## src/rtl/sqrt_arb_pkg.sv

```systemverilog
// Shared types and helpers for the square-root arbiter slice.
// The state enum doubles as the documented state encoding.
package sqrt_arb_pkg;

   typedef enum logic [1:0] {
      IDLE  = 2'd0,
      ISSUE = 2'd1,
      WAIT  = 2'd2,
      RESP  = 2'd3
   } state_t;

   // Width needed to hold values 0..value-1, never less than one bit.
   function automatic int clog2_min1(input int value);
      int width;
      width = 1;
      for (int i = 1; i < 31; i++) begin
         if ((1 << i) < value) begin
            width = i + 1;
         end
      end
      return width;
   endfunction

endpackage

```

## src/rtl/rr_picker.sv

```systemverilog
// Combinational round-robin search: first set request at or above rr_ptr, wrapping.
// Kept generic so other shared-resource arbiters can reuse it.
module rr_picker
   import sqrt_arb_pkg::*;
#(
   parameter int NUM_REQ = 4,
   parameter int PTR_W   = clog2_min1(NUM_REQ)
) (
   input  logic [NUM_REQ-1:0] req,
   input  logic [PTR_W-1:0]   rr_ptr,
   output logic [NUM_REQ-1:0] grant,
   output logic [PTR_W-1:0]   grant_idx,
   output logic               any_valid
);

   logic [PTR_W:0] slot_sum;
   logic [PTR_W-1:0] slot;

   always_comb begin
      grant     = '0;
      grant_idx = '0;
      any_valid = 1'b0;
      slot_sum  = '0;
      slot      = '0;
      for (int i = 0; i < NUM_REQ; i++) begin
         slot_sum = {1'b0, rr_ptr} + (PTR_W+1)'(i);
         if (slot_sum >= (PTR_W+1)'(NUM_REQ)) begin
            slot_sum = slot_sum - (PTR_W+1)'(NUM_REQ);
         end
         slot = slot_sum[PTR_W-1:0];
         if (!any_valid && req[slot]) begin
            grant[slot] = 1'b1;
            grant_idx   = slot;
            any_valid   = 1'b1;
         end
      end
   end

endmodule

```

## src/rtl/sqrt_arbiter.sv

```systemverilog
// Round-robin sharing of one square_root unit among NUM_REQ requesters,
// with a watchdog that aborts an operation whose ready never arrives.
module sqrt_arbiter
   import sqrt_arb_pkg::*;
#(
   parameter int NUM_REQ        = 4,
   parameter int DATA_W         = 16,
   parameter int ROOT_W         = 8,
   parameter int TIMEOUT_CYCLES = 64
) (
   input  logic                      clk,
   input  logic                      rst,
   input  logic [NUM_REQ-1:0]        req_valid_i,
   input  logic [NUM_REQ*DATA_W-1:0] req_value_i,
   output logic [NUM_REQ-1:0]        req_ready_o,
   output logic [NUM_REQ-1:0]        rsp_valid_o,
   output logic [ROOT_W-1:0]         rsp_root_o,
   output logic                      rsp_timeout_o,
   output logic                      busy_o,
   output logic [DATA_W-1:0]         sqrt_value_o,
   output logic                      sqrt_start_o,
   input  logic                      sqrt_ready_i,
   input  logic [ROOT_W-1:0]         sqrt_root_i
);

   localparam int PTR_W = clog2_min1(NUM_REQ);
   localparam int CNT_W = clog2_min1(TIMEOUT_CYCLES);

   state_t             state;
   state_t             state_next;
   logic [PTR_W-1:0]   rr_ptr;
   logic [PTR_W-1:0]   owner;
   logic [PTR_W-1:0]   grant_idx;
   logic [NUM_REQ-1:0] grant;
   logic               any_valid;
   logic [DATA_W-1:0]  value_q;
   logic [DATA_W-1:0]  sel_value;
   logic [ROOT_W-1:0]  root_q;
   logic               timeout_q;
   logic               seen_low;
   logic [CNT_W-1:0]   wd_cnt;
   logic               accept;
   logic               done;
   logic               expired;

   rr_picker #(
      .NUM_REQ (NUM_REQ),
      .PTR_W   (PTR_W)
   ) u_picker (
      .req       (req_valid_i),
      .rr_ptr    (rr_ptr),
      .grant     (grant),
      .grant_idx (grant_idx),
      .any_valid (any_valid)
   );

   always_comb begin
      sel_value = '0;
      for (int k = 0; k < NUM_REQ; k++) begin
         if (grant_idx == PTR_W'(k)) begin
            sel_value = req_value_i[k*DATA_W +: DATA_W];
         end
      end
   end

   always_ff @(posedge clk or posedge rst) begin
      if (rst) begin
         state <= IDLE;
      end else begin
         state <= state_next;
      end
   end

   // Completion needs a low ready seen in an earlier WAIT cycle, so a ready
   // still high from the previous operation is never mistaken for done.
   always_comb begin
      state_next = state;
      accept     = 1'b0;
      done       = 1'b0;
      expired    = 1'b0;
      case (state)
         IDLE: begin
            if (any_valid) begin
               accept     = 1'b1;
               state_next = ISSUE;
            end
         end
         ISSUE: begin
            state_next = WAIT;
         end
         WAIT: begin
            done    = sqrt_ready_i && seen_low;
            expired = (wd_cnt == CNT_W'(TIMEOUT_CYCLES - 1));
            if (done || expired) begin
               state_next = RESP;
            end
         end
         RESP: begin
            state_next = IDLE;
         end
         default: begin
            state_next = IDLE;
         end
      endcase
   end

   always_ff @(posedge clk or posedge rst) begin
      if (rst) begin
         rr_ptr    <= '0;
         owner     <= '0;
         value_q   <= '0;
         root_q    <= '0;
         timeout_q <= 1'b0;
         seen_low  <= 1'b0;
         wd_cnt    <= '0;
      end else begin
         case (state)
            IDLE: begin
               if (accept) begin
                  value_q <= sel_value;
                  owner   <= grant_idx;
                  rr_ptr  <= (grant_idx == PTR_W'(NUM_REQ - 1)) ? '0 : grant_idx + PTR_W'(1);
               end
            end
            ISSUE: begin
               seen_low <= 1'b0;
               wd_cnt   <= '0;
            end
            WAIT: begin
               wd_cnt <= wd_cnt + CNT_W'(1);
               if (!sqrt_ready_i) begin
                  seen_low <= 1'b1;
               end
               if (done) begin
                  root_q    <= sqrt_root_i;
                  timeout_q <= 1'b0;
               end else if (expired) begin
                  root_q    <= '0;
                  timeout_q <= 1'b1;
               end
            end
            default: begin
            end
         endcase
      end
   end

   assign req_ready_o   = (state == IDLE) ? grant : '0;
   assign rsp_valid_o   = (state == RESP) ? (NUM_REQ'(1) << owner) : '0;
   assign rsp_root_o    = (state == RESP) ? root_q : '0;
   assign rsp_timeout_o = (state == RESP) && timeout_q;
   assign busy_o        = (state != IDLE);
   assign sqrt_value_o  = value_q;
   assign sqrt_start_o  = (state == ISSUE);

endmodule

```

## config.mk

```make
export PLATFORM = asap7
export DESIGN_NAME = sqrt_arbiter
export DESIGN_NICKNAME = d
export VERILOG_FILES = /design/src/rtl/sqrt_arb_pkg.sv /design/src/rtl/rr_picker.sv /design/src/rtl/sqrt_arbiter.sv
export SDC_FILE = /design/constraint.sdc
export NUM_CORES = 1
export LEC_CHECK = 0
export BUFFER_PORTS_ARGS = -buffer_cell BUFx2_ASAP7_75t_R
export CORE_ASPECT_RATIO = 1.5
export CORE_MARGIN = 1
export CORE_UTILIZATION = 30
export CORNER = BC
export DETAILED_ROUTE_END_ITERATION = 7
export GPL_ROUTABILITY_DRIVEN = 0
export HOLD_SLACK_MARGIN = 10.0
export SLEW_MARGIN = 20
export SYNTH_ARGS = -nofsm -noshare
export SYNTH_HDL_FRONTEND = slang
export SYNTH_SLANG_ARGS = --single-unit
```

## constraint.sdc

```tcl
# times in ps, capacitances in fF
create_clock -name clk -period 335 [get_ports clk]
set_input_delay 16.75 -clock clk [delete_from_list [all_inputs] [get_ports clk]]
set_output_delay 16.75 -clock clk [all_outputs]
set_load 2 [all_outputs]
```

==> out/summary.txt, run 1 <==
Outcome - complete, no violations
Vias - 3457
Max rail drop VDD - 4310 µV
Pwr Total - 1.11 mW
Layout Nets - 551
Avg Vias per Cell - 6.08
Clock Path Buffers - 2
CTS tree - built
Async SR Flop Fraction - 100%
Post-Layout Cell Count - 569
Fin util - 46.2%
Core Region - 113 µm²
DP Area - 46.3 µm²
Area Overhead vs Synth - 49.5%
Sink Count - 38
Share of layout cells above drive strength 1 - 51.4%
WHS - 11.1 ps
Mapped Cells - 258
Pwr dens - 21200 nW/µm²
Post-route cell area - 52.4 µm²
Register bit total from synthesis - 38
Kind of end point of the critical path - output port
Top FF cell, synth - DFFASRHQNx1
Post-synthesis sequential area ratio - 41.1%
DRC viols - 0
Most frequent cell after synthesis - INVx1
FP Rows - 48
Count of different cell masters after synthesis - 28
Final Setup Violations - 0
Clock Latency Late Sink - 43 ps
Synthesis warning total - 1
First drt pass iteration count - 4
Hpwl dp - 764 µm
H-tree Lvls - 2
Final setup margin - 85.6 ps
Register area - 14.4 µm²
Grt ovf - 0
Slew margin rel. - 58.5%
Hold Vio Cnt, Final - 0
Synth top cells by count - INVx1 (45), DFFASRHQNx1 (38), AO221x1 (33)
Routed Wire Length - 1.03 mm
Final Slew Violations - 0
Crit path DAT - 233 ps
RSZ-0062 raised after global routing - false
Netlist Area Pre-Place - 35.1 µm²
CP Data Required Time - 318 ps
Die ar. - 165 µm²
Syn Area/Cell - 0.136 µm²
Kind of critical path - flip-flop to output port
Setup TNS Final - 0 ps
CTS clk-pin slew, worst paths - 18 ps
Root buf cell - BUFx4
Multi-input combinational cell area - 17.0 µm²
Cells after DPL - 488
First-pass GRT wire length - 1.56 mm
Final worst-path cycle share - 74.4%
Final Skew - 2.90 ps
Worst Setup Start Kind - flip-flop
Post-CTS resize count - 0
Worst slew pin tran - 133 ps
Worst-path fanout max - 17
Top cell type's share of synthesized area - 41.1%
Tmin final - 249 ps
Pre-CTS setup slack - 126 ps
Avg WL per Cell - 1.82 µm
Io pins - 114
GRT Util Overall - 7.56%
Max Cap Viol - 0
Die span in x - 10.8 µm
Vias in the first global route - 3377
Total CTS buffers - 5
Worst Hold Class - input port to flip-flop
Synth area leader - DFFASRHQNx1
Layout fillers - 615
1st-iter DRT viols - 112
Ant. Diodes - 0
Final ANT Viol Nets - 0
Initial Util - 30.9%
Port Buffers - 113
Largest net degree at the start of global routing - 36
FMAX - 4010 MHz
Area contributors post-synth - DFFASRHQNx1 (41%), AO221x1 (14%), AND3x1 (5.7%)
Chip height - 15.2 µm
Static Leak - 23.5 nW
[flip-flops by register name, summed over array words and instances, names as in the netlist]
signal        count
sqrt_value_o     16
owner             2
wd_cnt            6
state             2
timeout_q         1
seen_low          1
root_q            8
rr_ptr            2
[timing repair]
| item | in CTS | in global routing |
|---|---|---|
| hold endpoints to repair | 45 | 0 |
| hold buffers | 73 | 0 |
| setup buffers | 0 | 0 |
| setup endpoints to repair | 0 | 0 |
[routing by layer]
layer  wire length (µm)  global-route usage, %  up-vias
M1                    -                      -     1318
M2                  333                   15.2     1832
M3                  487                   15.3      228
M4                  109                   1.62       79
M5                  103                   4.86        0
M6                    0                      0        0
M7                    0                      0        -
[layout by cell type (no fill, tap or decap), types with 5 or more instances in the layout]
master	n
BUFx2	186
OAI21x1	6
AO22x1	11
BUFx4	5
INVx1	45
AO21x1	14
AO221x1	33
OA211x2	5
AND3x1	23
TIEHIx1	38
AND2x2	15
NOR2x1	6
DFFASRHQNx1	38
OA21x2	19
[worst max-delay path, cell delays in order (launching register included)]
cell and delay, ps:
DFFASRHQNx1 65, INVx2 20, AO21x1 19, OA211x2 45, AND2x2 24, BUFx2 16
[final cells by class]
type                            count  area share, %
Clock inverter                      2          0.278
Inverter                           47           3.98
Tie cell                           38           3.17
Multi-Input combinational cell    155           32.4
Tap cell                           96           5.34
Sequential cell                    38           27.5
Clock buffer                        6           1.31
Timing Repair Buffer              187           26.0
[report_power, final]
part | switching [mW] | leakage [nW] | total [mW] | internal, mW
clock | 0.0616 | 0.631 | 0.114 | 0.0524
combinational | 0.312 | 18.6 | 0.663 | 0.351
sequential | 0.0588 | 4.28 | 0.333 | 0.274
total | 0.433 | 23.5 | 1.11 | 0.677
[cells by family after synthesis]
family                 count (synthesis)  share of synthesized area [%]
other                                  1                          0.125
flip-flops                            38                           41.1
AO/OA/AOI/OAI                         94                           32.8
AND/OR/NAND/NOR                       61                           15.6
buffers and inverters                 64                           10.3
[final timing paths]
path                                      from          endpoint  slack [ps]  depth (start not counted)
worst max register to register        state[0]   sqrt_value_o[3]         105                          5
worst min register to register       timeout_q         timeout_q          41                          1
worst min-delay path            sqrt_root_i[7]         root_q[7]          11                          4
worst max-delay path                 rr_ptr[1]    req_ready_o[3]          86                          5
min in group asynchronous                  rst  sqrt_value_o[14]          16                          3
max in group asynchronous                  rst  sqrt_value_o[11]         246                          4
No activity file was read; power rests on OpenSTA's default activity.
==> run 2, diff against run 1 <==
clock period = 220 ps   (was 335 ps; I/O delays follow)
==> run 2 against run 1 <==
Sequential power is 44% higher. Worst hold slack got worse by 0.70 ps. Die area unchanged. Register-to-register slack worse by 94 ps. Critical path depth increased by 2. First-iteration DRC count is 12% lower. Non-clock buffer count up 50. Critical endpoint is now req_ready_o[2]. Largest cell class is now non-clock buffers. Highest routed layer unchanged.
==> out/summary.txt, run 2 (synthesis results as in run 1) <==
Outcome - complete, no violations
Worst slew pin tran - 101 ps
Critical Path Start - rr_ptr[1]
Ant. Diodes - 0
Max rail drop VDD - 6250 µV
Pre-CTS setup slack - 16.3 ps
CP cell instances - BUFx6f -> OAI21x1 -> AND3x1 -> AO21x1 -> BUFx6f -> AND2x2 -> BUFx3
Die ar. - 165 µm²
Worst R2R End - sqrt_value_o[5]
Worst Hold Class - input port to flip-flop
Worst r2r src - rr_ptr[1]
H-tree Lvls - 2
Avg WL per Cell - 1.77 µm
CTS clk-pin slew, worst paths - 17 ps
DRC viols - 0
Largest net degree at the start of global routing - 39
GRT Util Overall - 7.90%
Area Overhead vs Synth - 60.9%
Avg Vias per Cell - 5.97
FP Rows - 48
Most common cell after layout, fill and taps aside - BUFx2
Port Buffers - 113
Post-route cell area - 56.4 µm²
1st-iter DRT viols - 99
M2 Routed Length - 325 µm
Kind of critical path - flip-flop to output port
Share of layout cells above drive strength 1 - 55.9%
WHS - 10.4 ps
CP Buf/Inv Count - 3
DP Area - 47.0 µm²
Kind of end point of the critical path - output port
Sink Count - 38
Clock Latency Late Sink - 42 ps
Tmin final - 212 ps
Worst Setup Start Kind - flip-flop
Die span in x - 10.8 µm
Fin util - 49.7%
CP Data Required Time - 209 ps
Clock Path Buffers - 2
Root buf cell - BUFx4
CTS tree - built
Pwr Total - 1.77 mW
R2R cell count - 7
Max incr delay on CP - 47 ps
Setup TNS Final - 0 ps
First-pass GRT wire length - 1.64 mm
Final worst-path cycle share - 96.3%
Most numerous cell on the critical path - BUFx6f
CP max stage cell - DFFASRHQNx1
Routed Wire Length - 1.09 mm
Final Skew - 2.33 ps
Number of cells on the critical path - 7
Max Cap Viol - 0
Slew margin rel. - 68.5%
Grt ovf - 0
First drt pass iteration count - 4
Vias - 3690
Hpwl dp - 767 µm
Final Slew Violations - 0
Layout fillers - 583
Pwr dens - 31400 nW/µm²
Post-Layout Cell Count - 618
Hold Vio Cnt, Final - 0
Cells after DPL - 496
Worst Setup EP - req_ready_o[2]
Initial Util - 30.9%
Worst R2R Setup Slack - 11 ps
Io pins - 114
M4 Wirelength - 120 µm
FMAX - 4720 MHz
M3 WL - 552 µm
Most frequent cells in the layout - BUFx2 (220), INVx1 (45), DFFASRHQNx1 (38), TIEHIx1 (38), AO221x1 (33)
Chip height - 15.2 µm
Final setup margin - 8.07 ps
Final Setup Violations - 0
Crit path DAT - 201 ps
RSZ-0062 raised after global routing - false
Largest delay share family, worst path - buffers and inverters
Core Region - 113 µm²
Largest register FFs - 16
Static Leak - 26.4 nW
Layout Nets - 601
Total CTS buffers - 5
Vias in the first global route - 3580
Final ANT Viol Nets - 0
Worst-path fanout max - 10
==> run 2: cell count changes in the layout (fill, tap and decap cells not counted), sizes merged <==
cell and delta:
BUF +50, INV -1
==> run 2: worst min-delay path by stage <==
| stage | end | slack [ps] | cells after the start | from |
|---|---|---|---|---|
| detailed placement | root_q[2] | 27 | 2 | sqrt_root_i[2] |
| global route | sqrt_value_o[10] | 10 | 4 | req_value_i[10] |
| floorplan | root_q[0] | 15 | 1 | sqrt_root_i[0] |
| finish | sqrt_value_o[8] | 10 | 4 | req_value_i[8] |
| CTS | sqrt_value_o[7] | 9 | 4 | req_value_i[39] |
| global placement | root_q[2] | 27 | 2 | sqrt_root_i[2] |
==> run 2: worst min-delay path, cell delays in order <==
cell,delay (ps)
BUFx2,10
AO221x1,17
AO221x1,15
BUFx2,13
==> run 2: report_power, final <==
| group | switching [mW] | internal [mW] |
|---|---|---|
| registers | 0.0640 | 0.417 |
| logic | 0.519 | 0.603 |
| clock network | 0.0883 | 0.0774 |
| total | 0.671 | 1.10 |
==> run 2: timing repair <==
action | 4_1_cts | 5_1_grt
setup buffers | 3 | 4
setup endpoints to repair | 3 | 1
pin swaps | 0 | 1
hold endpoints to repair | 64 | 5
gates resized for setup | 0 | 2
cloned | 0 | 0
hold buffers | 102 | 6
==> run 2: final cells by class <==
cell class	instances	area [µm²]	share of cell area, %
Timing Repair Buffer	237	17.7	31.4
Multi-Input combinational cell	155	17.0	30.1
Sequential cell	38	14.4	25.5
Tap cell	96	2.80	4.96
Inverter	47	2.08	3.70
Tie cell	38	1.66	2.95
Clock buffer	6	0.685	1.22
Clock inverter	1	0.0729	0.129
==> run 2: metal layers <==
metal / track usage, % / part of all wire [%] / up-vias
M7: 0 / 0 / -
M6: 0 / 0 / 0
M5: 4.49 / 8.7 / 0
M4: 2.05 / 11 / 88
M3: 17.1 / 51 / 276
M2: 14.7 / 30 / 1909
M1: - / - / 1417
==> run 3, diff against run 2 <==
--- a/config.mk
+++ b/config.mk
@@ -7,5 +7,4 @@
 export LEC_CHECK = 0
 export BUFFER_PORTS_ARGS = -buffer_cell BUFx2_ASAP7_75t_R
-export CORE_ASPECT_RATIO = 1.5
 export CORE_MARGIN = 1
 export CORE_UTILIZATION = 30
==> constraint.sdc (replaced) <==
# times in ps, capacitances in fF
create_clock -name clk -period 220 [get_ports clk]
set_input_delay 44 -clock clk [delete_from_list [all_inputs] [get_ports clk]]
set_output_delay 44 -clock clk [all_outputs]
set_load 2 [all_outputs]
==> run 3 against run 2 <==
The flow now finishes with violations (setup timing). Count of clock-buffer cells in the layout is the same. Setup slack got worse by 17 ps. Die area fell by 0.55%. Utilization down 6.4 points. Clock skew shrank 0.18 ps. Clock power grew 4%.
==> out/summary.txt, run 3 (synthesis results as in run 1) <==
Worst slew pin tran - 109 ps
Setup TNS Final - -18.1 ps
M4 Wirelength - 96 µm
Die ar. - 164 µm²
Final ANT Viol Nets - 0
Worst hold stages - 2
Port Buffers - 113
First-pass GRT wire length - 1.53 mm
RSZ-0062 raised after global routing - true
Layout fillers - 593
Worst R2R End - sqrt_value_o[5]
Die span in x - 12.8 µm
Root buf cell - BUFx4
DRC viols - 0
Initial Util - 31.0%
Sink Count - 38
Final setup margin - -8.95 ps
CP Data Required Time - 176 ps
Ant. Diodes - 0
Register area - 14.4 µm²
Total CTS buffers - 5
Critical Path Start - rr_ptr[1]
Crit path DAT - 185 ps
Io pins - 114
Kind of end point of the critical path - output port
Avg WL per Cell - 2.03 µm
Clock Latency Late Sink - 42 ps
CTS tree - built
Worst Hold Class - input port to flip-flop
M2 Routed Length - 371 µm
Outcome - complete, but fails checks
Avg Vias per Cell - 6.53
DR top layer - M5
Worst r2r src - rr_ptr[1]
FMAX - 4370 MHz
Final Skew - 2.15 ps
Multi-input combinational cell area - 17.1 µm²
Tmin final - 229 ps
R2R cell count - 7
Worst-path fanout max - 3
Worst Setup Start Kind - flip-flop
Slew margin rel. - 66.0%
Vias in the first global route - 3132
Final Setup Violations - 3
Static Leak - 22.7 nW
Max rail drop VDD - 8750 µV
Largest register FFs - 16
Core Region - 113 µm²
Vias - 3274
Final worst-path cycle share - 104%
Layout Nets - 501
Failing checks - setup timing
GRT Util Overall - 7.26%
Grt ovf - 0
Largest net degree at the start of global routing - 39
Most common cell after layout, fill and taps aside - BUFx2
Max Cap Viol - 0
WHS - 13.4 ps
Area Overhead vs Synth - 39.9%
Share of layout cells above drive strength 1 - 46.3%
Final Slew Violations - 0
First drt pass iteration count - 4
Kind of critical path - flip-flop to output port
Hpwl dp - 759 µm
Hold Vio Cnt, Final - 0
Pwr dens - 34100 nW/µm²
Routed Wire Length - 1.02 mm
Worst R2R Setup Slack - 11 ps
M3 WL - 467 µm
CTS clk-pin slew, worst paths - 18 ps
Clock Path Buffers - 2
1st-iter DRT viols - 104
Worst Setup EP - req_ready_o[2]
Most frequent cells in the layout - BUFx2 (109), INVx1 (44), DFFASRHQNx1 (38), TIEHIx1 (38), AO221x1 (33)
H-tree Lvls - 2
Chip height - 12.8 µm
FP Rows - 39
Pwr Total - 1.67 mW
-- run 3: worst min path at each step --
stage,startpoint,endpoint
finish,sqrt_root_i[6],root_q[6]
global route,sqrt_root_i[6],root_q[6]
CTS,sqrt_root_i[6],root_q[6]
global placement,timeout_q,timeout_q
detailed placement,timeout_q,timeout_q
floorplan,timeout_q,timeout_q
-- run 3: critical path: stages, from the launching register on --
cell,delay [ps]
DFFASRHQNx1,51
BUFx3,20
OAI21x1,6
AND3x1,21
AO21x1,15
AND2x2,16
BUFx3,14
-- run 3: repair_timing --
action                                  4_1_cts  5_1_grt
pin swaps                                     2        3
gates resized for setup                       6        5
cloned                                        0        0
endpoints found under the setup margin       16       17
hold buffers                                  0        0
setup buffers                                 7        7
-- run 3: metal layers --
metal / vias up / global-route usage [%]
M7: - / 0
M6: 0 / 0
M5: 0 / 3.56
M4: 84 / 2.14
M3: 236 / 13.7
M2: 1736 / 16.4
M1: 1218 / -
-- run 3: per-stage QoR --
step | util (%) | area [µm²] | worst slack, ps | std cells
2_1_floorplan | - | 36.7 | 14.6 | 295
3_3_place_gp | 41.2 | 46.6 | 18.0 | 479
3_5_place_dp | 41.2 | 46.6 | 16.2 | 479
4_1_cts | 42.6 | 48.2 | -10.8 | 494
5_1_grt | 43.3 | 49.0 | -13.8 | 501
6_report | 43.3 | 49.0 | -8.95 | 501
-- run 3: final cells by class --
cell class | instances | area share (%)
multi-input cells | 155 | 34.9
well taps | 78 | 4.64
clock inverters | 2 | 0.297
tie cells | 38 | 3.39
flip-flops and latches | 38 | 29.4
inverters | 47 | 4.28
repair buffers | 137 | 21.7
clock buffers | 6 | 1.40
-- run 3: power by group --
group | switching [mW] | internal, mW
sequential | 0.0689 | 0.417
clock | 0.0922 | 0.0797
combinational | 0.493 | 0.521
total | 0.654 | 1.02
